This design was run with modified .lib files in place of the original ASAP7 PDK's. Gate delays, capacitances and power were changed (see the excerpt below), so these are not the results of the original ASAP7. The PDK's .lef, .gds and wire RC files are unchanged.

**config.mk**
```make
export PLATFORM = asap7
export DESIGN_NAME = elevator_request_queue
export DESIGN_NICKNAME = d
export VERILOG_FILES = /design/src/rtl/elevator_pkg.sv /design/src/rtl/elevator_button_sync.sv /design/src/rtl/elevator_request_queue.sv
export SDC_FILE = /design/constraint.sdc
export NUM_CORES = 1
export LEC_CHECK = 0
export BUFFER_PORTS_ARGS = -buffer_cell BUFx4_ASAP7_75t_R
export CAP_MARGIN = 20
export CORE_UTILIZATION = 50
export CORNER = TC
export CTS_CLUSTER_DIAMETER = 5
export DETAILED_ROUTE_END_ITERATION = 10
export PLACE_DENSITY = 0.76
export SYNTH_ARGS = -nofsm -noshare
export SYNTH_HDL_FRONTEND = slang
export SYNTH_HIERARCHICAL = 1
export SYNTH_MINIMUM_KEEP_SIZE = 0
export SYNTH_SLANG_ARGS = --single-unit
export TC_NLDM_LIB_FILES = /design/modified/asap7sc7p5t_AO_RVT_TT_nldm_211120.lib /design/modified/asap7sc7p5t_INVBUF_RVT_TT_nldm_220122.lib /design/modified/asap7sc7p5t_OA_RVT_TT_nldm_211120.lib /design/modified/asap7sc7p5t_SIMPLE_RVT_TT_nldm_211120.lib /design/modified/asap7sc7p5t_SEQ_RVT_TT_nldm_220123.lib
```
**constraint.sdc**
```tcl
# times in ps, capacitances in fF
create_clock -name clk -period 234 [get_ports clk]
set_input_delay 11.7 -clock clk [delete_from_list [all_inputs] [get_ports clk]]
set_output_delay 11.7 -clock clk [all_outputs]
set_load 2 [all_outputs]
```
**src/rtl/elevator_pkg.sv**
```systemverilog
// Constants and direction-state encoding shared between the request queue and the car model.
package elevator_pkg;

  localparam int NUM_FLOORS = 7;
  localparam int FLOOR_W    = 3;

  typedef enum logic [1:0] {
    IDLE = 2'd0,
    UP   = 2'd1,
    DOWN = 2'd2
  } dir_state_t;

endpackage

```
**src/rtl/elevator_button_sync.sv**
```systemverilog
// Per-bit two-flop synchronizer for asynchronous call buttons, followed by a rising-edge detector.
module elevator_button_sync #(
  parameter int WIDTH = 1
) (
  input  logic             clk,
  input  logic             reset_n,
  input  logic [WIDTH-1:0] async_in,
  output logic [WIDTH-1:0] rise
);

  logic [WIDTH-1:0] sync1_d, sync1_q;
  logic [WIDTH-1:0] sync2_d, sync2_q;
  logic [WIDTH-1:0] prev_d, prev_q;

  always_comb begin
    sync1_d = async_in;
    sync2_d = sync1_q;
    prev_d  = sync2_q;
  end

  // prev clears on reset, so a button held through reset release is seen as one fresh press.
  always_ff @(posedge clk or negedge reset_n) begin
    if (!reset_n) begin
      sync1_q <= '0;
      sync2_q <= '0;
      prev_q  <= '0;
    end else begin
      sync1_q <= sync1_d;
      sync2_q <= sync2_d;
      prev_q  <= prev_d;
    end
  end

  assign rise = sync2_q & ~prev_q;

endmodule

```
**src/rtl/elevator_request_queue.sv**
```systemverilog
// Floor-call request bitmap with LOOK-style service-direction selection for the car controller.
module elevator_request_queue
  import elevator_pkg::*;
#(
  parameter int NUM_FLOORS = elevator_pkg::NUM_FLOORS,
  parameter int FLOOR_W    = elevator_pkg::FLOOR_W
) (
  input  logic                  clk,
  input  logic                  reset_n,
  input  logic [NUM_FLOORS-1:0] floor_button,
  input  logic [FLOOR_W-1:0]    current_floor,
  input  logic                  current_up_ndown,
  input  logic                  deassert_floor,
  output logic [NUM_FLOORS-1:0] queue_status,
  output logic                  queue_empty,
  output logic                  next_up_ndown,
  output logic [NUM_FLOORS-1:0] request_ack
);

  logic [NUM_FLOORS-1:0] rise, clr, above, below;
  logic [NUM_FLOORS-1:0] queue_d, queue_q;
  logic [NUM_FLOORS-1:0] ack_d, ack_q;
  dir_state_t            state_d, state_q;
  logic                  dir_d, dir_q;

  elevator_button_sync #(.WIDTH(NUM_FLOORS)) u_button_sync (
    .clk      (clk),
    .reset_n  (reset_n),
    .async_in (floor_button),
    .rise     (rise)
  );

  // An out-of-range floor index puts every pending request below the car.
  always_comb begin
    clr   = '0;
    above = '0;
    below = '0;
    for (int i = 0; i < NUM_FLOORS; i++) begin
      clr[i]   = deassert_floor && (int'(current_floor) == i);
      above[i] = queue_q[i] && (i > int'(current_floor));
      below[i] = queue_q[i] && (i < int'(current_floor));
    end
  end

  // Clear beats a simultaneous press; already-pending floors are not re-acknowledged.
  always_comb begin
    queue_d = (queue_q | rise) & ~clr;
    ack_d   = rise & ~queue_q & ~clr;
  end

  always_comb begin
    state_d = state_q;
    unique case (state_q)
      IDLE: begin
        if (above != '0 && (below == '0 || current_up_ndown)) state_d = UP;
        else if (below != '0)                                 state_d = DOWN;
      end
      UP: begin
        if (above != '0)      state_d = UP;
        else if (below != '0) state_d = DOWN;
        else if (queue_empty) state_d = IDLE;
      end
      DOWN: begin
        if (below != '0)      state_d = DOWN;
        else if (above != '0) state_d = UP;
        else if (queue_empty) state_d = IDLE;
      end
      default: state_d = IDLE;
    endcase
  end

  always_comb begin
    dir_d = dir_q;
    if (state_q == UP)        dir_d = 1'b1;
    else if (state_q == DOWN) dir_d = 1'b0;
  end

  always_ff @(posedge clk or negedge reset_n) begin
    if (!reset_n) begin
      queue_q <= '0;
      ack_q   <= '0;
      state_q <= IDLE;
      dir_q   <= 1'b1;
    end else begin
      queue_q <= queue_d;
      ack_q   <= ack_d;
      state_q <= state_d;
      dir_q   <= dir_d;
    end
  end

  assign queue_status  = queue_q;
  assign queue_empty   = ~|queue_q;
  assign next_up_ndown = dir_q;
  assign request_ack   = ack_q;

endmodule

```
**asap7_excerpts/config.mk**
```make
# Some lines of asap7/config.mk
# A value set with ?= is a default, which the design's own settings replace.
export DONT_USE_CELLS          = *x1p*_ASAP7* *xp*_ASAP7*
export DONT_USE_CELLS          += SDF* ICG*
export IO_PLACER_H             ?= M4
export IO_PLACER_V             ?= M5
export MIN_ROUTING_LAYER       ?= M2
export MIN_CLK_ROUTING_LAYER   ?= M4
export MAX_ROUTING_LAYER       ?= M7
```
**asap7_excerpts/tech.lef**
```lef
# Some lines of asap7/lef/asap7_tech_1x_201209.lef
LAYER M1
  TYPE ROUTING ;
  DIRECTION VERTICAL ;
  PITCH 0.036 ;
  WIDTH 0.018 ;
END M1
LAYER M2
  TYPE ROUTING ;
  DIRECTION HORIZONTAL ;
  WIDTH 0.018 ;
  PITCH 0.045 0.036 ;
END M2
LAYER M3
  TYPE ROUTING ;
  DIRECTION VERTICAL ;
  PITCH 0.036 ;
  WIDTH 0.018 ;
END M3
LAYER M4
  TYPE ROUTING ;
  DIRECTION HORIZONTAL ;
  PITCH 0.048 ;
  WIDTH 0.024 ;
END M4
LAYER M5
  TYPE ROUTING ;
  DIRECTION VERTICAL ;
  PITCH 0.048 ;
  WIDTH 0.024 ;
END M5
LAYER M6
  TYPE ROUTING ;
  DIRECTION HORIZONTAL ;
  PITCH 0.064 ;
  WIDTH 0.032 ;
END M6
LAYER M7
  TYPE ROUTING ;
  DIRECTION VERTICAL ;
  PITCH 0.064 ;
  WIDTH 0.032 ;
  TYPE ROUTING ;
  DIRECTION VERTICAL ;
END M7
# Some lines of asap7/lef/asap7sc7p5t_28_R_1x_220121a.lef
SITE asap7sc7p5t
  CLASS CORE ;
  SIZE 0.054 BY 0.270 ;
END asap7sc7p5t
```
**asap7_excerpts/setRC.tcl**
```tcl
# Some lines of asap7/setRC.tcl
# kohm/um and fF/um, for estimates until the routed wires are extracted.
set_layer_rc -layer M2 -resistance 4.62311E-02 -capacitance 1.84542E-01
set_layer_rc -layer M3 -resistance 3.63251E-02 -capacitance 1.53955E-01
set_layer_rc -layer M4 -resistance 2.03083E-02 -capacitance 1.89434E-01
set_layer_rc -layer M5 -resistance 1.93005E-02 -capacitance 1.71593E-01
set_layer_rc -layer M6 -resistance 1.18619E-02 -capacitance 1.76146E-01
set_layer_rc -layer M7 -resistance 1.25311E-02 -capacitance 1.47030E-01
set_wire_rc -signal -resistance 3.23151E-02 -capacitance 1.73323E-01
set_wire_rc -clock -resistance 5.13971E-02 -capacitance 1.44549E-01
```
**asap7_excerpts/modified/cells.lib**
```liberty
/* Modified .lib (not the original ASAP7 values) */
/* An excerpt, not the whole library; the values are the modified ones that the flow read. Cells:
   for some kinds of gate, the type with the most instances after synthesis of the first run. Some
   cells of the worst setup path after layout of the first run are included. Delay tables are given
   for some arcs of that path, cut to the rows and columns near its slews and loads. Where several
   tables fit an arc's edges, the slowest sets its delay; tables that set no delay on this path are
   left out. Further tables are examples, with their first few index points only. Units and nominal
   conditions, the same in each file, are given once. Everything else is left out. */
/* /design/modified/asap7sc7p5t_AO_RVT_TT_nldm_211120.lib (modified) */
library (asap7sc7p5t_AO_RVT_TT_nldm_211120) {
  delay_model : table_lookup;
  capacitive_load_unit (1,ff);
  leakage_power_unit : "1pW";
  time_unit : "1ps";
  voltage_unit : "1V";
  nom_voltage : 0.7;
  lu_table_template (delay_template_7x7_x1) {
    variable_1 : input_net_transition;
    variable_2 : total_output_net_capacitance;
  }
  cell (AO221x2_ASAP7_75t_R) {
    area : 0.16038;
    leakage_power () {
      value : 151.359;
    }
    pin (Y) {
      direction : output;
      function : "(A1 * A2) + (B1 * B2) + (C)";
      timing () {
        related_pin : "A2";
        timing_sense : positive_unate;
        timing_type : combinational;
        when : "(A1 * !B1 * !B2 * !C)";
        cell_rise (delay_template_7x7_x1) {
          index_1 ("10, 20, 40");
          index_2 ("1.44, 2.88");
          values ( \
            "33.0593, 37.341", \
            "35.3584, 39.6247", \
            "40.308, 44.446" \
          );
        }
      }
    }
    pin (A1) {
      direction : input;
      capacitance : 0.55148;
    }
    pin (A2) {
      direction : input;
      capacitance : 0.511447;
    }
    pin (B1) {
      direction : input;
      capacitance : 0.605544;
    }
    pin (B2) {
      direction : input;
      capacitance : 0.567118;
    }
    pin (C) {
      direction : input;
      capacitance : 0.563101;
    }
  }
}
/* /design/modified/asap7sc7p5t_INVBUF_RVT_TT_nldm_220122.lib (modified) */
library (asap7sc7p5t_INVBUF_RVT_TT_nldm_211120) {
  lu_table_template (delay_template_7x7_x1) {
    variable_1 : input_net_transition;
    variable_2 : total_output_net_capacitance;
  }
  power_lut_template (power_template_7x7_x1) {
    variable_1 : input_transition_time;
    variable_2 : total_output_net_capacitance;
  }
  cell (BUFx3_ASAP7_75t_R) {
    area : 0.08748;
    pin (Y) {
      direction : output;
      function : "A";
      timing () {
        related_pin : "A";
        timing_sense : positive_unate;
        timing_type : combinational;
        cell_fall (delay_template_7x7_x1) {
          index_1 ("20, 40");
          index_2 ("2.88, 5.76");
          values ( \
            "17.4502, 20.1404", \
            "22.0015, 24.7809" \
          );
        }
      }
    }
    pin (A) {
      direction : input;
      capacitance : 0.572927;
    }
  }
  cell (BUFx6f_ASAP7_75t_R) {
    area : 0.1458;
    leakage_power () {
      value : 437.921;
    }
    pin (Y) {
      direction : output;
      function : "A";
    }
    pin (A) {
      direction : input;
      capacitance : 1.09461;
    }
  }
  cell (INVx1_ASAP7_75t_R) {
    area : 0.04374;
    leakage_power () {
      value : 71.1107;
    }
    pin (Y) {
      direction : output;
      function : "!A";
      timing () {
        related_pin : "A";
        timing_sense : negative_unate;
        timing_type : combinational;
        cell_rise (delay_template_7x7_x1) {
          index_1 ("5, 10, 20");
          index_2 ("0.72, 1.44");
          values ( \
            "7.45972, 10.6286", \
            "9.39531, 12.5452", \
            "12.5207, 16.4901" \
          );
        }
      }
      internal_power () {
        related_pin : "A";
        rise_power (power_template_7x7_x1) {
          index_1 ("5, 10");
          index_2 ("0.72, 1.44");
          values ( \
            "0.114281, 0.117272", \
            "0.109263, 0.112084" \
          );
        }
      }
    }
    pin (A) {
      direction : input;
      capacitance : 0.737714;
    }
  }
}
/* /design/modified/asap7sc7p5t_OA_RVT_TT_nldm_211120.lib (modified) */
library (asap7sc7p5t_OA_RVT_TT_nldm_211120) {
  lu_table_template (delay_template_7x7_x1) {
    variable_1 : input_net_transition;
    variable_2 : total_output_net_capacitance;
  }
  cell (OA211x2_ASAP7_75t_R) {
    area : 0.11664;
    pin (Y) {
      direction : output;
      function : "(A1 * B * C) + (A2 * B * C)";
      timing () {
        related_pin : "A2";
        timing_sense : positive_unate;
        timing_type : combinational;
        cell_fall (delay_template_7x7_x1) {
          index_1 ("10, 20, 40");
          index_2 ("1.44, 2.88, 5.76");
          values ( \
            "25.9807, 29.108, 34.1207", \
            "28.2769, 31.4007, 36.4197", \
            "33.5387, 36.6238, 41.6449" \
          );
        }
      }
    }
    pin (A1) {
      direction : input;
      capacitance : 0.566187;
    }
    pin (A2) {
      direction : input;
      capacitance : 0.599613;
    }
    pin (B) {
      direction : input;
      capacitance : 0.456822;
    }
    pin (C) {
      direction : input;
      capacitance : 0.469167;
    }
  }
  cell (OA21x2_ASAP7_75t_R) {
    area : 0.10206;
    leakage_power () {
      value : 190.27;
    }
    pin (Y) {
      direction : output;
      function : "(A1 * B) + (A2 * B)";
    }
    pin (A1) {
      direction : input;
      capacitance : 0.643433;
    }
    pin (A2) {
      direction : input;
      capacitance : 0.678474;
    }
    pin (B) {
      direction : input;
      capacitance : 0.664279;
    }
  }
}
/* /design/modified/asap7sc7p5t_SIMPLE_RVT_TT_nldm_211120.lib (modified) */
library (asap7sc7p5t_SIMPLE_RVT_TT_nldm_211120) {
  lu_table_template (delay_template_7x7_x1) {
    variable_1 : input_net_transition;
    variable_2 : total_output_net_capacitance;
  }
  power_lut_template (power_template_7x7_x1) {
    variable_1 : input_transition_time;
    variable_2 : total_output_net_capacitance;
  }
  cell (AND3x1_ASAP7_75t_R) {
    area : 0.08748;
    leakage_power () {
      value : 77.5852;
    }
    pin (Y) {
      direction : output;
      function : "(A * B * C)";
      timing () {
        related_pin : "A";
        timing_sense : positive_unate;
        timing_type : combinational;
        cell_rise (delay_template_7x7_x1) {
          index_1 ("5, 10, 20");
          index_2 ("0.72, 1.44, 2.88");
          values ( \
            "15.1132, 17.7231, 22.1864", \
            "16.0073, 18.6498, 23.0619", \
            "17.9849, 20.5514, 25.007" \
          );
        }
      }
      internal_power () {
        related_pin : "C";
        rise_power (power_template_7x7_x1) {
          index_1 ("5, 10");
          index_2 ("0.72, 1.44");
          values ( \
            "0.126918, 0.132454", \
            "0.122744, 0.128027" \
          );
        }
      }
    }
    pin (A) {
      direction : input;
      capacitance : 0.60155;
    }
    pin (B) {
      direction : input;
      capacitance : 0.564075;
    }
    pin (C) {
      direction : input;
      capacitance : 0.563336;
    }
  }
  cell (MAJx2_ASAP7_75t_R) {
    area : 0.13122;
    leakage_power () {
      value : 263.499;
    }
    pin (Y) {
      direction : output;
      function : "(A * B) + (A * C) + (B * C)";
      timing () {
        related_pin : "A";
        timing_sense : positive_unate;
        timing_type : combinational;
        cell_rise (delay_template_7x7_x1) {
          index_1 ("5, 10");
          index_2 ("1.44, 2.88, 5.76");
          values ( \
            "18.7536, 22.0814, 27.7316", \
            "20.0302, 23.3513, 29.0013" \
          );
        }
      }
    }
    pin (A) {
      direction : input;
      capacitance : 0.741046;
    }
    pin (B) {
      direction : input;
      capacitance : 1.39836;
    }
    pin (C) {
      direction : input;
      capacitance : 1.18917;
    }
  }
  cell (NAND2x1_ASAP7_75t_R) {
    area : 0.08748;
    leakage_power () {
      value : 113.132;
    }
    pin (Y) {
      direction : output;
      function : "(!A) + (!B)";
      timing () {
        related_pin : "A";
        timing_sense : negative_unate;
        timing_type : combinational;
        cell_rise (delay_template_7x7_x1) {
          index_1 ("5, 10, 20, 40");
          index_2 ("1.44, 2.88");
          values ( \
            "12.1406, 17.4017", \
            "13.7901, 19.0337", \
            "17.0666, 22.3752", \
            "23.0415, 29.2521" \
          );
        }
      }
    }
    pin (A) {
      direction : input;
      capacitance : 1.35655;
    }
    pin (B) {
      direction : input;
      capacitance : 1.35675;
    }
  }
  cell (NOR2x1_ASAP7_75t_R) {
    area : 0.08748;
    leakage_power () {
      value : 104.22;
    }
    pin (Y) {
      direction : output;
      function : "(!A * !B)";
      timing () {
        related_pin : "A";
        timing_sense : negative_unate;
        timing_type : combinational;
        cell_rise (delay_template_7x7_x1) {
          index_1 ("5, 10");
          index_2 ("0.72, 1.44, 2.88");
          values ( \
            "9.30614, 12.1194, 17.6615", \
            "10.8138, 13.6492, 19.2202" \
          );
        }
      }
    }
    pin (A) {
      direction : input;
      capacitance : 1.06144;
    }
    pin (B) {
      direction : input;
      capacitance : 1.07821;
    }
  }
  cell (OR3x1_ASAP7_75t_R) {
    area : 0.08748;
    leakage_power () {
      value : 110.641;
    }
    pin (Y) {
      direction : output;
      function : "(A) + (B) + (C)";
      timing () {
        related_pin : "B";
        timing_sense : positive_unate;
        timing_type : combinational;
        cell_fall (delay_template_7x7_x1) {
          index_1 ("5, 10, 20");
          index_2 ("1.44, 2.88");
          values ( \
            "21.7204, 25.8629", \
            "22.5093, 26.6658", \
            "24.1872, 28.3413" \
          );
        }
      }
    }
    pin (A) {
      direction : input;
      capacitance : 0.544188;
    }
    pin (B) {
      direction : input;
      capacitance : 0.508817;
    }
    pin (C) {
      direction : input;
      capacitance : 0.50908;
    }
  }
  cell (TIEHIx1_ASAP7_75t_R) {
    area : 0.04374;
    leakage_power () {
      value : 0.666393;
    }
    pin (H) {
      direction : output;
      function : "1";
    }
  }
}
/* /design/modified/asap7sc7p5t_SEQ_RVT_TT_nldm_220123.lib (modified) */
library (asap7sc7p5t_SEQ_RVT_TT_nldm_220123) {
  lu_table_template (delay_template_7x7) {
    variable_1 : input_net_transition;
    variable_2 : total_output_net_capacitance;
  }
  power_lut_template (passive_power_template_7x1) {
    variable_1 : input_transition_time;
  }
  cell (DFFASRHQNx1_ASAP7_75t_R) {
    area : 0.37908;
    leakage_power () {
      value : 380.893;
    }
    pin (QN) {
      direction : output;
      function : "IQN";
      timing () {
        related_pin : "CLK";
        timing_sense : non_unate;
        timing_type : rising_edge;
        cell_fall (delay_template_7x7) {
          index_1 ("10, 20, 40");
          index_2 ("0.72, 1.44");
          values ( \
            "63.7528, 70.6323", \
            "67.7145, 74.5959", \
            "74.391, 81.2806" \
          );
        }
      }
    }
    pin (CLK) {
      direction : input;
      capacitance : 0.430496;
      internal_power () {
        when : "(!D * !RESETN * !SETN * !QN)";
        rise_power (passive_power_template_7x1) {
          index_1 ("5, 10, 20");
          values ( \
            "0.293715, 0.290519, 0.285151" \
          );
        }
      }
    }
    pin (D) {
      direction : input;
      capacitance : 0.522361;
    }
    pin (RESETN) {
      direction : input;
      capacitance : 0.688005;
    }
    pin (SETN) {
      direction : input;
      capacitance : 1.00389;
    }
    ff (IQN,IQNN) {
      clear : "!SETN";
      clocked_on : "CLK";
      next_state : "!D";
      preset : "!RESETN";
    }
  }
}
```
Results with the modified .lib:
# Word-level counts from Yosys, hierarchy flattened
# Index checks and enable logic that the tools add are counted.
word_totals:
  register_bits: 38
  input_bits: 14
  out_inout_bits: 16
  elab_cells: 77
classes:
  n_lt_le_gt_ge: 13
  n_eq_ne: 9
  muxes: 10
  bitwise: 8
  n_reduce_logical: 30
ops:
  columns: ["cell", "n"]
  rows:
  - ["bitwise AND 7 bit", 4]
  - ["logical AND 1 bit", 21]
  - ["NOT 7 bit", 3]
  - ["two-way mux 2 bit", 7]
  - ["nonzero test 7 bit", 2]
  - ["== test 3 bit (second input constant)", 4]
  - ["greater-than comparator 3 bit (first input constant)", 3]
  - ["< comparator 3 bit (first input constant)", 3]
  - ["logical NOT 7 bit", 1]
  - ["bitwise OR 7 bit", 1]
  - ["OR reduction 7 bit", 1]
  - ["== test 3 x 2 -> 1 bit (second input constant)", 2]
  - ["greater-than comparator 2 x 3 -> 1 bit (first input constant)", 2]
  - ["< comparator 1 x 3 -> 1 bit (first input constant)", 2]
  - ["< comparator 2 x 3 -> 1 bit (first input constant)", 2]
  - ["case mux 2 bit (3 select lines)", 1]
  - ["greater-than comparator 1 x 3 -> 1 bit (first input constant)", 1]
  - ["logical NOT 3 bit", 1]
  - ["inequality test 3 bit (second input constant)", 1]
  - ["== test 2 x 1 -> 1 bit (second input constant)", 1]
  - ["== test 2 bit (second input constant)", 1]
  - ["logical NOT 2 bit", 1]
  - ["two-way mux 1 bit", 2]
  - ["nonzero test 2 bit", 1]
  - ["2 further kinds", 2]

# Longest topological paths before layout
# Gate-level depths: netlist of the first run.
logic_depth:
  ltp_word: 7
  ltp_mapped: 6
  mapped_depth_nobuf: 5

# Cells and area by module
# The synthesis of the first run kept the hierarchy.
modules_own_cells:
  columns: ["module", "instances", "cells_per_inst", "area_each_um2", "seq_area_each_um2"]
  rows:
  - ["elevator_request_queue", 1, 102, 13.968, 6.444]
  - ["elevator_button_sync", 1, 43, 9.944, 7.961]

# Worst setup path after synthesis of the first run
# No wires, ideal clock.
synth_timing:
  path_type: "register to register"
  startpoint: "reg queue_q[4] (netlist: queue_status[4])"
  endpoint: "reg state_q[0]"
  setup_ps: 24.2
  arrival_ps: 221.8
  t_required_ps: 209.8
  slack_ps: -12.0
  stages_incl_launch_ff: 6
  path_buffers: 0
  period_less_slack_ps: 246.0
  path_cell_list: "DFFASRHQNx1 > OA211x2 > OR3x1 > NAND2x1 > AO31x2 > AO221x2"
synth_via:
  elab_chain_len: 6
  elab_cells_between_ends: 16
  cone_classes: "eq/ne (1); mux (7); reduce/logical (8)"
synth_lines:
  columns: ["item", "line_no", "source"]
  rows:
  - ["start, declared", "elevator_request_queue.sv:21", "logic [NUM_FLOORS-1:0] queue_d, queue_q;"]
  - ["start signal, assigned", "elevator_request_queue.sv:85", "queue_q <= queue_d;"]
  - ["logical AND 1 bit", "elevator_request_queue.sv:41", "below[i] = queue_q[i] && (i < int'(current_floor));"]
  - ["logical NOT 7 bit", "elevator_request_queue.sv:55", "if (above != '0 && (below == '0 || current_up_ndown)) state_d = UP;"]
  - ["logical OR 1 bit", "elevator_request_queue.sv:55", null]
  - ["logical AND 1 bit", "elevator_request_queue.sv:55", null]
  - ["two-way mux 2 bit", "elevator_request_queue.sv:55", null]
  - ["case mux 2 bit (3 select lines)", "elevator_request_queue.sv:53", "unique case (state_q)"]
  - ["end signal, assigned", "elevator_request_queue.sv:87", "state_q <= state_d;"]
  - ["end, declared", "elevator_request_queue.sv:23", "dir_state_t state_d, state_q;"]
# Parallel ways exist; a longest one is shown, timed or not.
# A chain may end at the register's enable or synchronous reset.

# Worst setup path in the final report of the first run
layout_timing:
  startpoint: "reg queue_q[3] (netlist: queue_status[3])"
  endpoint: "reg state_q[0]"
# The elaborated chain is that of the path after synthesis.

# Use of the excerpt's cells after synthesis of the first run
synth_cell_usage:
  columns: ["cell", "n", "area_um2"]
  rows:
  - ["DFFASRHQNx1", 38, 14.405]
  - ["INVx1", 24, 1.050]
  - ["AND3x1", 11, 0.962]
  - ["OR3x1", 9, 0.787]
  - ["OA21x2", 7, 0.714]
  - ["NAND2x1", 7, 0.612]
  - ["OA211x2", 3, 0.350]
  - ["NOR2x1", 3, 0.262]
  - ["AO221x2", 2, 0.321]
  - ["BUFx6f", 2, 0.292]
  - ["TIEHIx1", 2, 0.087]
  - ["MAJx2", 1, 0.131]
  - ["BUFx3", 1, 0.087]
  - ["types not in the excerpt (13)", 35, 3.849]
  - ["all cells", 145, 23.911]

# Worst setup path after layout of the first run, arc by arc
# Extracted parasitics: loads include the wires, and delays are computed at the effective capacitance, not at the whole load.
layout_launch:
  path_type: "register to register"
  launch_clk_at_ps: 34.9
layout_arcs:
  columns: ["cell", "arc", "edges", "input_wire_delay_ps", "in_slew_ps", "fanout", "output_load_fF", "arc_delay_ps", "t_out_ps"]
  rows:
  - ["DFFASRHQNx1", "CLK -> QN", "rise -> fall", 0.0, 23.3, 1, 0.61, 67.8, 102.7]
  - ["BUFx3", "A -> Y", "fall -> fall", 0.0, 23.3, 5, 4.11, 19.2, 122.0]
  - ["OA211x2", "A2 -> Y", "fall -> fall", 0.3, 10.5, 1, 0.55, 24.2, 146.5]
  - ["OR3x1", "B -> Y", "fall -> fall", 0.0, 9.8, 3, 2.65, 25.8, 172.3]
  - ["NAND2x1", "A -> Y", "fall -> rise", 0.4, 17.9, 3, 2.59, 20.5, 193.2]
  - ["AO31x2", "B -> Y", "rise -> rise", 0.3, 27.8, 1, 0.63, 28.7, 222.1]
  - ["AO221x2", "A2 -> Y", "rise -> rise", 0.0, 10.6, 1, 0.68, 30.9, 253.1]
layout_path_end:
  arrival_ps: 253.2
  t_required_ps: 252.3
  slack_ps: -0.9

Results with the modified .lib:
==> results of run 1 <==
what timing repair did:
item,4_1_cts,5_1_grt
setup endpoints to repair,1,1
setup buffers,2,1
pin swaps,0,2
endpoints found under the hold margin,47,0
hold buffers,24,0
worst register-to-register path: stages, from the launching register on:
cell and delay (ps):
DFFASRHQNx1 68, BUFx3 19, OA211x2 24, OR3x1 26, NAND2x1 21, AO31x2 29
AO221x2 31
sequential cells by signal, indices dropped and copies added, names as in the netlist:
name / cells
next_up_ndown: 1
queue_status: 7
u_button_sync/prev_q: 7
request_ack: 7
u_button_sync/prev_d: 7
state_q: 2
u_button_sync/sync1_q: 7
where the power goes:
group / internal [mW] / switching (mW) / total, mW
clock: 0.0374 / 0.0590 / 0.0964
combinational: 0.0584 / 0.0468 / 0.105
sequential: 0.183 / 0.0105 / 0.194
total: 0.279 / 0.116 / 0.395
cell usage in the layout (no fill, tap or decap), types with 2 or more instances in the layout:
cell,synthesis,final
OR2x2,2,2
BUFx4,0,29
AND2x2,5,5
OA211x2,3,3
INVx4,7,7
AO221x2,2,2
OA21x2,7,7
OR3x1,9,9
DFFASRHQNx1,38,38
AND3x1,11,11
NAND2x1,7,7
NOR2x1,3,3
BUFx3,1,11
AO21x1,2,2
AND4x1,2,2
BUFx2,0,29
INVx1,24,24
AND2x4,7,7
TIEHIx1,2,38
INVx2,4,6
metal layers:
layer	global-route usage	vias to the layer above	share of wire
M7	0	-	0
M6	0	0	0
M5	0.0225	0	0.036
M4	0.0325	17	0.082
M3	0.138	72	0.56
M2	0.104	877	0.32
M1	-	621	-
cells by family after synthesis:
logic type / share of synthesized area
and+or+nand+nor: 0.193
buffers and inverters: 0.0951
DFF: 0.602
AOI/OAI and AO/OA: 0.100
other: 0.00366
adders and majority gates: 0.00549
how the worst max path moves through the flow:
stage	from	to	slack, ps	cells after the start
floorplan	queue_status[4]$_DFF_PN0_	state_q[0]$_DFFE_PN0P_	-12	5
global placement	queue_status[3]$_DFF_PN0_	state_q[0]$_DFFE_PN0P_	7	6
detailed placement	queue_status[3]$_DFF_PN0_	state_q[0]$_DFFE_PN0P_	3	6
CTS	queue_status[3]$_DFF_PN0_	state_q[0]$_DFFE_PN0P_	1	6
global route	queue_status[3]$_DFF_PN0_	state_q[0]$_DFFE_PN0P_	-6	6
finish	queue_status[3]$_DFF_PN0_	state_q[0]$_DFFE_PN0P_	-0.9	6
metrics by stage:
step	std cells	total power, mW
2_1_floorplan	181	0.259
3_3_place_gp	265	0.292
3_5_place_dp	265	0.294
4_1_cts	299	0.397
5_1_grt	300	0.407
6_report	300	0.395
area by class of cell:
cell class / instances / share of cell area
Timing Repair Buffer: 64 / 0.173
Multi-Input combinational cell: 67 / 0.218
Clock inverter: 2 / 0.00355
Inverter: 35 / 0.0577
Clock buffer: 6 / 0.0147
Tie cell: 38 / 0.0506
Sequential cell: 38 / 0.439
Tap cell: 50 / 0.0444
==> results by group, run 1 <==
Yosys
  • Synth top area cells: DFFASRHQNx1, INVx1, AND2x4
  • Yosys reg bits: 38
  • Register area share after synthesis: 0.602
  • Synth area leader: DFFASRHQNx1
  • Async S/R FF share, synth: 1.00
  • Cells after Synth: 145
  • Syn. warnings: 33
  • Primary FF master, synth: DFFASRHQNx1
  • Synth top area share: 0.602
  • Post-synth cell types: 26
  • Count leader, synth: DFFASRHQNx1
  • Mean post-synth cell area: 0.165 um2
  • Mapped cell area: 23.9 um2
  • Commonest cells in the netlist: DFFASRHQNx1, INVx1, AND3x1, OR3x1

Critical path
  • Critical path's top delay family: compound AO/OA/AOI/OAI gates
  • Worst path bufs/invs: 1
  • Worst Setup Start Kind: register
  • Reg2Reg Capture Point: state_q[0]$_DFFE_PN0P_
  • Reg2reg start: queue_status[3]$_DFF_PN0_
  • Crit end category: register
  • Slowest stage delay, CP: 68 ps
  • R2R Setup Slk: -0.9 ps
  • CP Class: reg2reg
  • CP Data Required Time: 252 ps
  • Crit-path max FO: 5
  • FF-to-FF path depth: 6
  • Worst path slowest cell: DFFASRHQNx1
  • Crit path cell chain: BUFx3, OA211x2, OR3x1, NAND2x1, AO31x2, AO221x2
  • Critical Path AT: 253 ps

Floorplanning
  • Die width: 8.92 um
  • # rows: 25
  • Die height: 8.92 um
  • Initial core utilization: 0.517
  • Core Area: 46.3 um2
  • IO Pins: 30
  • Full die area: 79.5 um2

Timing
  • Final hold vios: 0
  • Unrepaired setup endpoints after global routing: yes
  • Final setup fails: 1
  • Rel. slew slack: 0.643
  • PnR worst setup slack: -0.908 ps
  • Worst hold margin: 2.42 ps
  • Setup TNS Final: -0.908 ps
  • Worst-Margin Slew: 114 ps
  • Max Slew Vio Count: 0
  • Minimum clock period: 235 ps
  • Worst Skew: 3.54 ps
  • Crit share post-route: 1.00
  • Max frequency: 4260 MHz

Layout
  • Area of the multi-input gates: 7.14 um2
  • Area grow syn2layout: 37.3%
  • Reg area: 14.4 um2
  • Post-route cell area: 32.8 um2
  • FILL cells: 229
  • Fraction of final layout cells sized beyond drive strength 1: 0.448
  • Final Util: 0.709
  • Fin nets: 263
  • Antenna diodes: 0

Drt
  • Via count: 1587
  • Routed wire length: 366 um
  • Post-DR vias/cell: 5.29
  • M2 Wirelength: 118 um
  • Drt first-iter violations: 21
  • Routed Antenna Nets: 0
  • M3 Routed Length: 204 um
  • M4 WL: 30 um
  • Post-route DRC: 0
  • Pre-Repair DR Iteration Count: 3
  • Wire per inst: 1.22 um

Run status
  • Status: finished, violations left
  • Violated checks: setup timing

Placement
  • Post-Place Setup Slack: 2.60 ps
  • Gpl congestion: 0.517
  • Area post-placement: 30.2 um2
  • Post-DP HPWL: 270 um
  • Buffers on Ports: 29

Power and ir drop
  • Max VDD drop: 3.51 mV
  • Power Density: 12000 nW/um2
  • Total leakage power: 26.7 nW

Global routing
  • GR Overflow Total: 0
  • Overall routing resource usage: 0.0613
  • First-pass GRT wire length: 615 um
  • Vias in the first global route: 1487
  • Largest net degree at the start of global routing: 39

Clocking
  • CTS Buf Count: 5
  • CTS tree: built
  • CTS resizes: 0
  • Clk root buf: BUFx2
  • Clock tree buffer depth: 2
  • TritonCTS sink count: 38
  • Worst-skew pair later-pin latency: 36 ps
  • Htree depth: 2
  • CTS clock-pin slew for the worst setup and hold paths: 23 ps

Min path
  • Worst Hold Class: in2async

Flow run
  • Max Cap Viol: 0
No activity file was read; power rests on OpenSTA's default activity.
==> run 2, diff against run 1 <==
CELL_PAD_IN_SITES_DETAIL_PLACEMENT = 0   (was default)
CELL_PAD_IN_SITES_GLOBAL_PLACEMENT = 1   (was default)
CORE_UTILIZATION = 41   (was 50)
PLACE_DENSITY = default   (was 0.76)
PLACE_DENSITY_LB_ADDON = 0.1   (was default)
Results with the modified .lib:
==> results by group, run 2 (synthesis gave the netlist of run 1 again) <==
Critical path
  • Critical path's top delay family: compound AO/OA/AOI/OAI gates
  • FF-to-FF path depth: 6
  • Worst path slowest cell: DFFASRHQNx1
  • Worst Setup Start Kind: register
  • Crit-path max FO: 5
  • Reg2reg start: queue_status[3]$_DFF_PN0_
  • Worst path bufs/invs: 1
  • R2R Setup Slk: 2 ps
  • Slowest stage delay, CP: 68 ps
  • CP Class: reg2reg
  • Crit path cell chain: BUFx3, OA211x2, OR3x1, NAND2x1, AO31x2, AO221x2
  • CP Data Required Time: 254 ps
  • Crit end category: register
  • Reg2Reg Capture Point: state_q[0]$_DFFE_PN0P_
  • Critical Path AT: 252 ps

Global routing
  • Vias in the first global route: 1601
  • Overall routing resource usage: 0.0573
  • First-pass GRT wire length: 657 um
  • GR Overflow Total: 0
  • Largest net degree at the start of global routing: 39

Placement
  • Post-Place Setup Slack: 3.63 ps
  • Gpl congestion: 0.525
  • Post-DP HPWL: 290 um
  • Buffers on Ports: 29
  • Placed cells: 269

Timing
  • Unrepaired setup endpoints after global routing: yes
  • PnR worst setup slack: 1.71 ps
  • Max Slew Vio Count: 0
  • Worst-Margin Slew: 119 ps
  • Worst Skew: 4.03 ps
  • Worst hold margin: 3.60 ps
  • Minimum clock period: 232 ps
  • Crit share post-route: 0.993
  • Final setup fails: 0
  • Max frequency: 4310 MHz
  • Rel. slew slack: 0.628
  • Final hold vios: 0

Power and ir drop
  • Max VDD drop: 4.13 mV
  • NetSw: 0.122 mW
  • Pint: 0.330 mW
  • Power share of the clock group: 0.335
  • Combinational share of power: 0.237
  • Power Density: 13400 nW/um2
  • Sw frac: 0.269
  • Total leakage power: 27.7 nW
  • Seq pwr share: 0.429

Clocking
  • Worst-skew pair later-pin latency: 37 ps
  • Htree depth: 2
  • Clock tree buffer depth: 2
  • TritonCTS sink count: 38
  • CTS clock-pin slew for the worst setup and hold paths: 27 ps
  • CTS Buf Count: 5
  • Clk root buf: BUFx2
  • CTS tree: built

Layout
  • Fraction of final layout cells sized beyond drive strength 1: 0.455
  • Reg area: 14.4 um2
  • Most frequent cells in the layout: DFFASRHQNx1, TIEHIx1, BUFx2, BUFx4, INVx1
  • Area of the multi-input gates: 7.14 um2
  • Fin nets: 266
  • FILL cells: 300
  • Fin cells: 307
  • Antenna diodes: 0
  • Area grow syn2layout: 40.5%

Min path
  • Hold Path Origin: floor_button[4]
  • Min-Delay Path Depth: 4
  • Worst Hold Class: in2reg
  • Endpoint, Worst Hold: u_button_sync/sync1_q[4]$_DFF_PN0_

Run status
  • Status: completed

Floorplanning
  • Core Area: 55.1 um2
  • Die width: 9.64 um
  • Full die area: 92.9 um2
  • IO Pins: 30
  • # rows: 27
  • Initial core utilization: 0.434
  • Die height: 9.64 um

Drt
  • Drt first-iter violations: 22
  • Pre-Repair DR Iteration Count: 2
  • M2 Wirelength: 129 um
  • Wire per inst: 1.28 um
  • Post-route DRC: 0
  • M3 Routed Length: 212 um
  • DR top layer: M5
  • M4 WL: 35 um
  • Via count: 1582
  • Routed wire length: 392 um
  • Post-DR vias/cell: 5.15
  • Routed Antenna Nets: 0

Flow run
  • Max Cap Viol: 0
-- run 2: cell types whose count changed in the layout (fill, tap and decap cells not counted), sizes merged --
| cell | previous run | this run |
|---|---|---|
| INV | 37 | 36 |
| BUF | 70 | 74 |
-- run 2: area by class of cell --
class | count | area share
Tap cell | 54 | 0.0469
Sequential cell | 38 | 0.429
Timing Repair Buffer | 67 | 0.176
Inverter | 35 | 0.0564
Tie cell | 38 | 0.0495
Clock buffer | 7 | 0.0273
Multi-Input combinational cell | 67 | 0.213
Clock inverter | 1 | 0.00260
-- run 2: timing repair --
| item | CTS | global route |
|---|---|---|
| endpoints found under the setup margin | 0 | 2 |
| hold endpoints to repair | 47 | 5 |
| hold buffers | 24 | 2 |
| resized for setup | 0 | 0 |
| setup buffers | 0 | 4 |
-- run 2: how the worst max path moves through the flow --
stage / from / to / slack, ps / depth (start not counted)
6_report: queue_status[3]$_DFF_PN0_ / state_q[0]$_DFFE_PN0P_ / 2 / 6
2_1_floorplan: queue_status[4]$_DFF_PN0_ / state_q[0]$_DFFE_PN0P_ / -12 / 5
3_5_place_dp: queue_status[3]$_DFF_PN0_ / state_q[0]$_DFFE_PN0P_ / 4 / 6
5_1_grt: queue_status[3]$_DFF_PN0_ / state_q[0]$_DFFE_PN0P_ / -3 / 6
3_3_place_gp: queue_status[3]$_DFF_PN0_ / state_q[0]$_DFFE_PN0P_ / 6 / 6
4_1_cts: queue_status[3]$_DFF_PN0_ / state_q[0]$_DFFE_PN0P_ / 2 / 6
-- run 2: per-layer routing --
| layer | GRT usage | vias to the layer above |
|---|---|---|
| M1 | - | 627 |
| M2 | 0.107 | 871 |
| M3 | 0.122 | 67 |
| M4 | 0.0299 | 17 |
| M5 | 0.0208 | 0 |
| M6 | 0 | 0 |
| M7 | 0 | - |
-- run 2: power by group through the flow --
| stage | Combinational, mW | Sequential, mW | Clock (mW) |
|---|---|---|---|
| after global placement | 0.0935 | 0.199 | 0 |
| final | 0.107 | 0.193 | 0.151 |
| after CTS | 0.102 | 0.195 | 0.154 |
| after global routing | 0.112 | 0.194 | 0.159 |
| after floorplan | 0.0577 | 0.201 | 0 |
| after detailed placement | 0.0942 | 0.200 | 0 |
-- run 2: per-stage QoR --
| step | power, mW | instance area [um2] | util | TNS, ps |
|---|---|---|---|---|
| final | 0.451 | 33.6 | 0.610 | 0 |
| after global routing | 0.465 | 33.6 | 0.610 | -2.92 |
| after CTS | 0.450 | 33.1 | 0.601 | 0 |
| after detailed placement | 0.294 | 30.3 | 0.551 | 0 |
| after global placement | 0.293 | 30.3 | 0.551 | 0 |
| after floorplan | 0.259 | 25.5 | - | -12.9 |
-- run 2: tightest hold or removal path: cells and delay by family --
family   cells  cell delay (ps)
buf+inv      4               51
==> run 3, diff against run 2 <==
BUFFER_PORTS_ARGS = -buffer_cell BUFx2_ASAP7_75t_R   (was -buffer_cell BUFx4_ASAP7_75t_R)
Results with the modified .lib:
==> results by group, run 3 (synthesis gave the netlist of run 1 again) <==
Layout
  • Final Util: 0.603
  • Commonest non-fill, non-tap cell in the layout: BUFx2
  • Post-route cell area: 33.2 um2
  • FILL cells: 305
  • Fraction of final layout cells sized beyond drive strength 1: 0.469
  • Fin nets: 273
  • Most frequent cells in the layout: BUFx2, DFFASRHQNx1, TIEHIx1, INVx1
  • Area grow syn2layout: 39.0%
  • Antenna diodes: 0

Clocking
  • Clk root buf: BUFx2
  • Clock tree buffer depth: 2
  • TritonCTS sink count: 38
  • Htree depth: 2
  • CTS Buf Count: 5
  • CTS clock-pin slew for the worst setup and hold paths: 25 ps
  • CTS tree: built
  • Worst-skew pair later-pin latency: 37 ps

Placement
  • Area post-placement: 29.6 um2
  • Gpl congestion: 0.526
  • Buffers on Ports: 29
  • Post-DP HPWL: 288 um

Critical path
  • Critical Path AT: 252 ps
  • Worst Setup Start Kind: register
  • R2R Setup Slk: 2 ps
  • Reg2reg start: queue_status[3]$_DFF_PN0_
  • CP Launch Point: queue_status[3]$_DFF_PN0_
  • CP Data Required Time: 254 ps
  • CP Class: reg2reg
  • Crit end category: register
  • Crit-path max FO: 5

Drt
  • Wire per inst: 1.33 um
  • Routed wire length: 419 um
  • Post-DR vias/cell: 5.18
  • Pre-Repair DR Iteration Count: 2
  • M3 Routed Length: 222 um
  • Routed Antenna Nets: 0
  • M2 Wirelength: 147 um
  • M4 WL: 33 um
  • Drt first-iter violations: 28
  • Via count: 1628
  • Post-route DRC: 0

Floorplanning
  • Die width: 9.64 um
  • Initial core utilization: 0.434
  • Full die area: 92.9 um2
  • # rows: 27
  • IO Pins: 30
  • Core Area: 55.1 um2
  • Die height: 9.64 um

Timing
  • Rel. slew slack: 0.777
  • Final setup fails: 0
  • Worst Skew: 3.78 ps
  • Max Slew Vio Count: 0
  • Worst hold margin: 2.76 ps
  • Max frequency: 4320 MHz
  • Minimum clock period: 232 ps
  • Crit share post-route: 0.990
  • Unrepaired setup endpoints after global routing: yes
  • Final hold vios: 0
  • Worst-Margin Slew: 71.3 ps

Run status
  • Status: completed

Global routing
  • Largest net degree at the start of global routing: 33
  • GR Overflow Total: 0
  • Vias in the first global route: 1627
  • First-pass GRT wire length: 676 um
  • Overall routing resource usage: 0.0600

Power and ir drop
  • Max VDD drop: 4.29 mV
  • Power Density: 13400 nW/um2
  • Total leakage power: 26.0 nW

Min path
  • Worst Hold Class: in2reg
  • Hold Path Origin: current_up_ndown

Flow run
  • Max Cap Viol: 0
run 3: changes by cell type in the layout (fill, tap and decap cells not counted):
| cell | previous run | this run |
|---|---|---|
| BUFx2 | 31 | 68 |
| BUFx4 | 29 | 0 |
| BUFx3 | 12 | 11 |
run 3: final timing paths:
check / endpoint / cells after the start
setup / recovery: state_q[0]$_DFFE_PN0P_ / 6
hold / removal: state_q[1]$_DFFE_PN0P_ / 3
setup reg to reg: state_q[0]$_DFFE_PN0P_ / 6
hold reg to reg: u_button_sync/prev_d[3]$_DFF_PN0_ / 1
max in group asynchronous: u_button_sync/prev_q[0]$_DFF_PN0_ / 6
min in group asynchronous: state_q[1]$_DFFE_PN0P_ / 5
run 3: worst max-delay path, stage by stage, from the launching register on:
cell         delay [ps]
DFFASRHQNx1          71
BUFx3                20
OA211x2              25
OR3x1                26
NAND2x1              16
AO31x2               27
AO221x2              31
run 3: through the flow:
stage	instances	power (mW)	setup TNS [ps]	worst slack [ps]
after CTS	313	0.447	0	0.784
after floorplan	181	0.259	-12.9	-11.9
after global routing	314	0.459	-2.73	-2.73
after detailed placement	270	0.287	-0.674	-0.674
after global placement	270	0.286	0	6.28
final	314	0.447	0	2.28
run 3: final cells by class:
class	count	area (um2)	area share
tie cells	38	1.66	0.0500
well taps	54	1.57	0.0474
inverters	35	1.90	0.0570
multi-input cells	67	7.14	0.215
repair buffers	74	5.55	0.167
clock inverters	1	0.0875	0.00263
flip-flops and latches	38	14.4	0.433
clock buffers	7	0.919	0.0276
run 3: timing repair:
| item | in CTS | in global routing |
|---|---|---|
| gates resized for setup | 0 | 0 |
| pin swaps | 1 | 2 |
| hold endpoints to repair | 47 | 0 |
| hold buffers | 34 | 0 |
| setup buffers | 1 | 1 |
| endpoints found under the setup margin | 1 | 2 |
run 3: per-layer routing:
metal / vias to the layer above / track usage / part of all wire
M1: 641 / - / -
M5: 0 / 0.0213 / 0.038
M4: 18 / 0.0322 / 0.079
M6: 0 / 0 / 0
M3: 66 / 0.134 / 0.53
M7: - / 0 / 0
M2: 903 / 0.104 / 0.35
run 3: power breakdown:
group	switching [mW]	internal, mW	leakage, nW	total, mW
Clock	0.0648	0.0871	1.42	0.152
Sequential	0.0108	0.183	8.81	0.194
Combinational	0.0477	0.0530	15.8	0.101
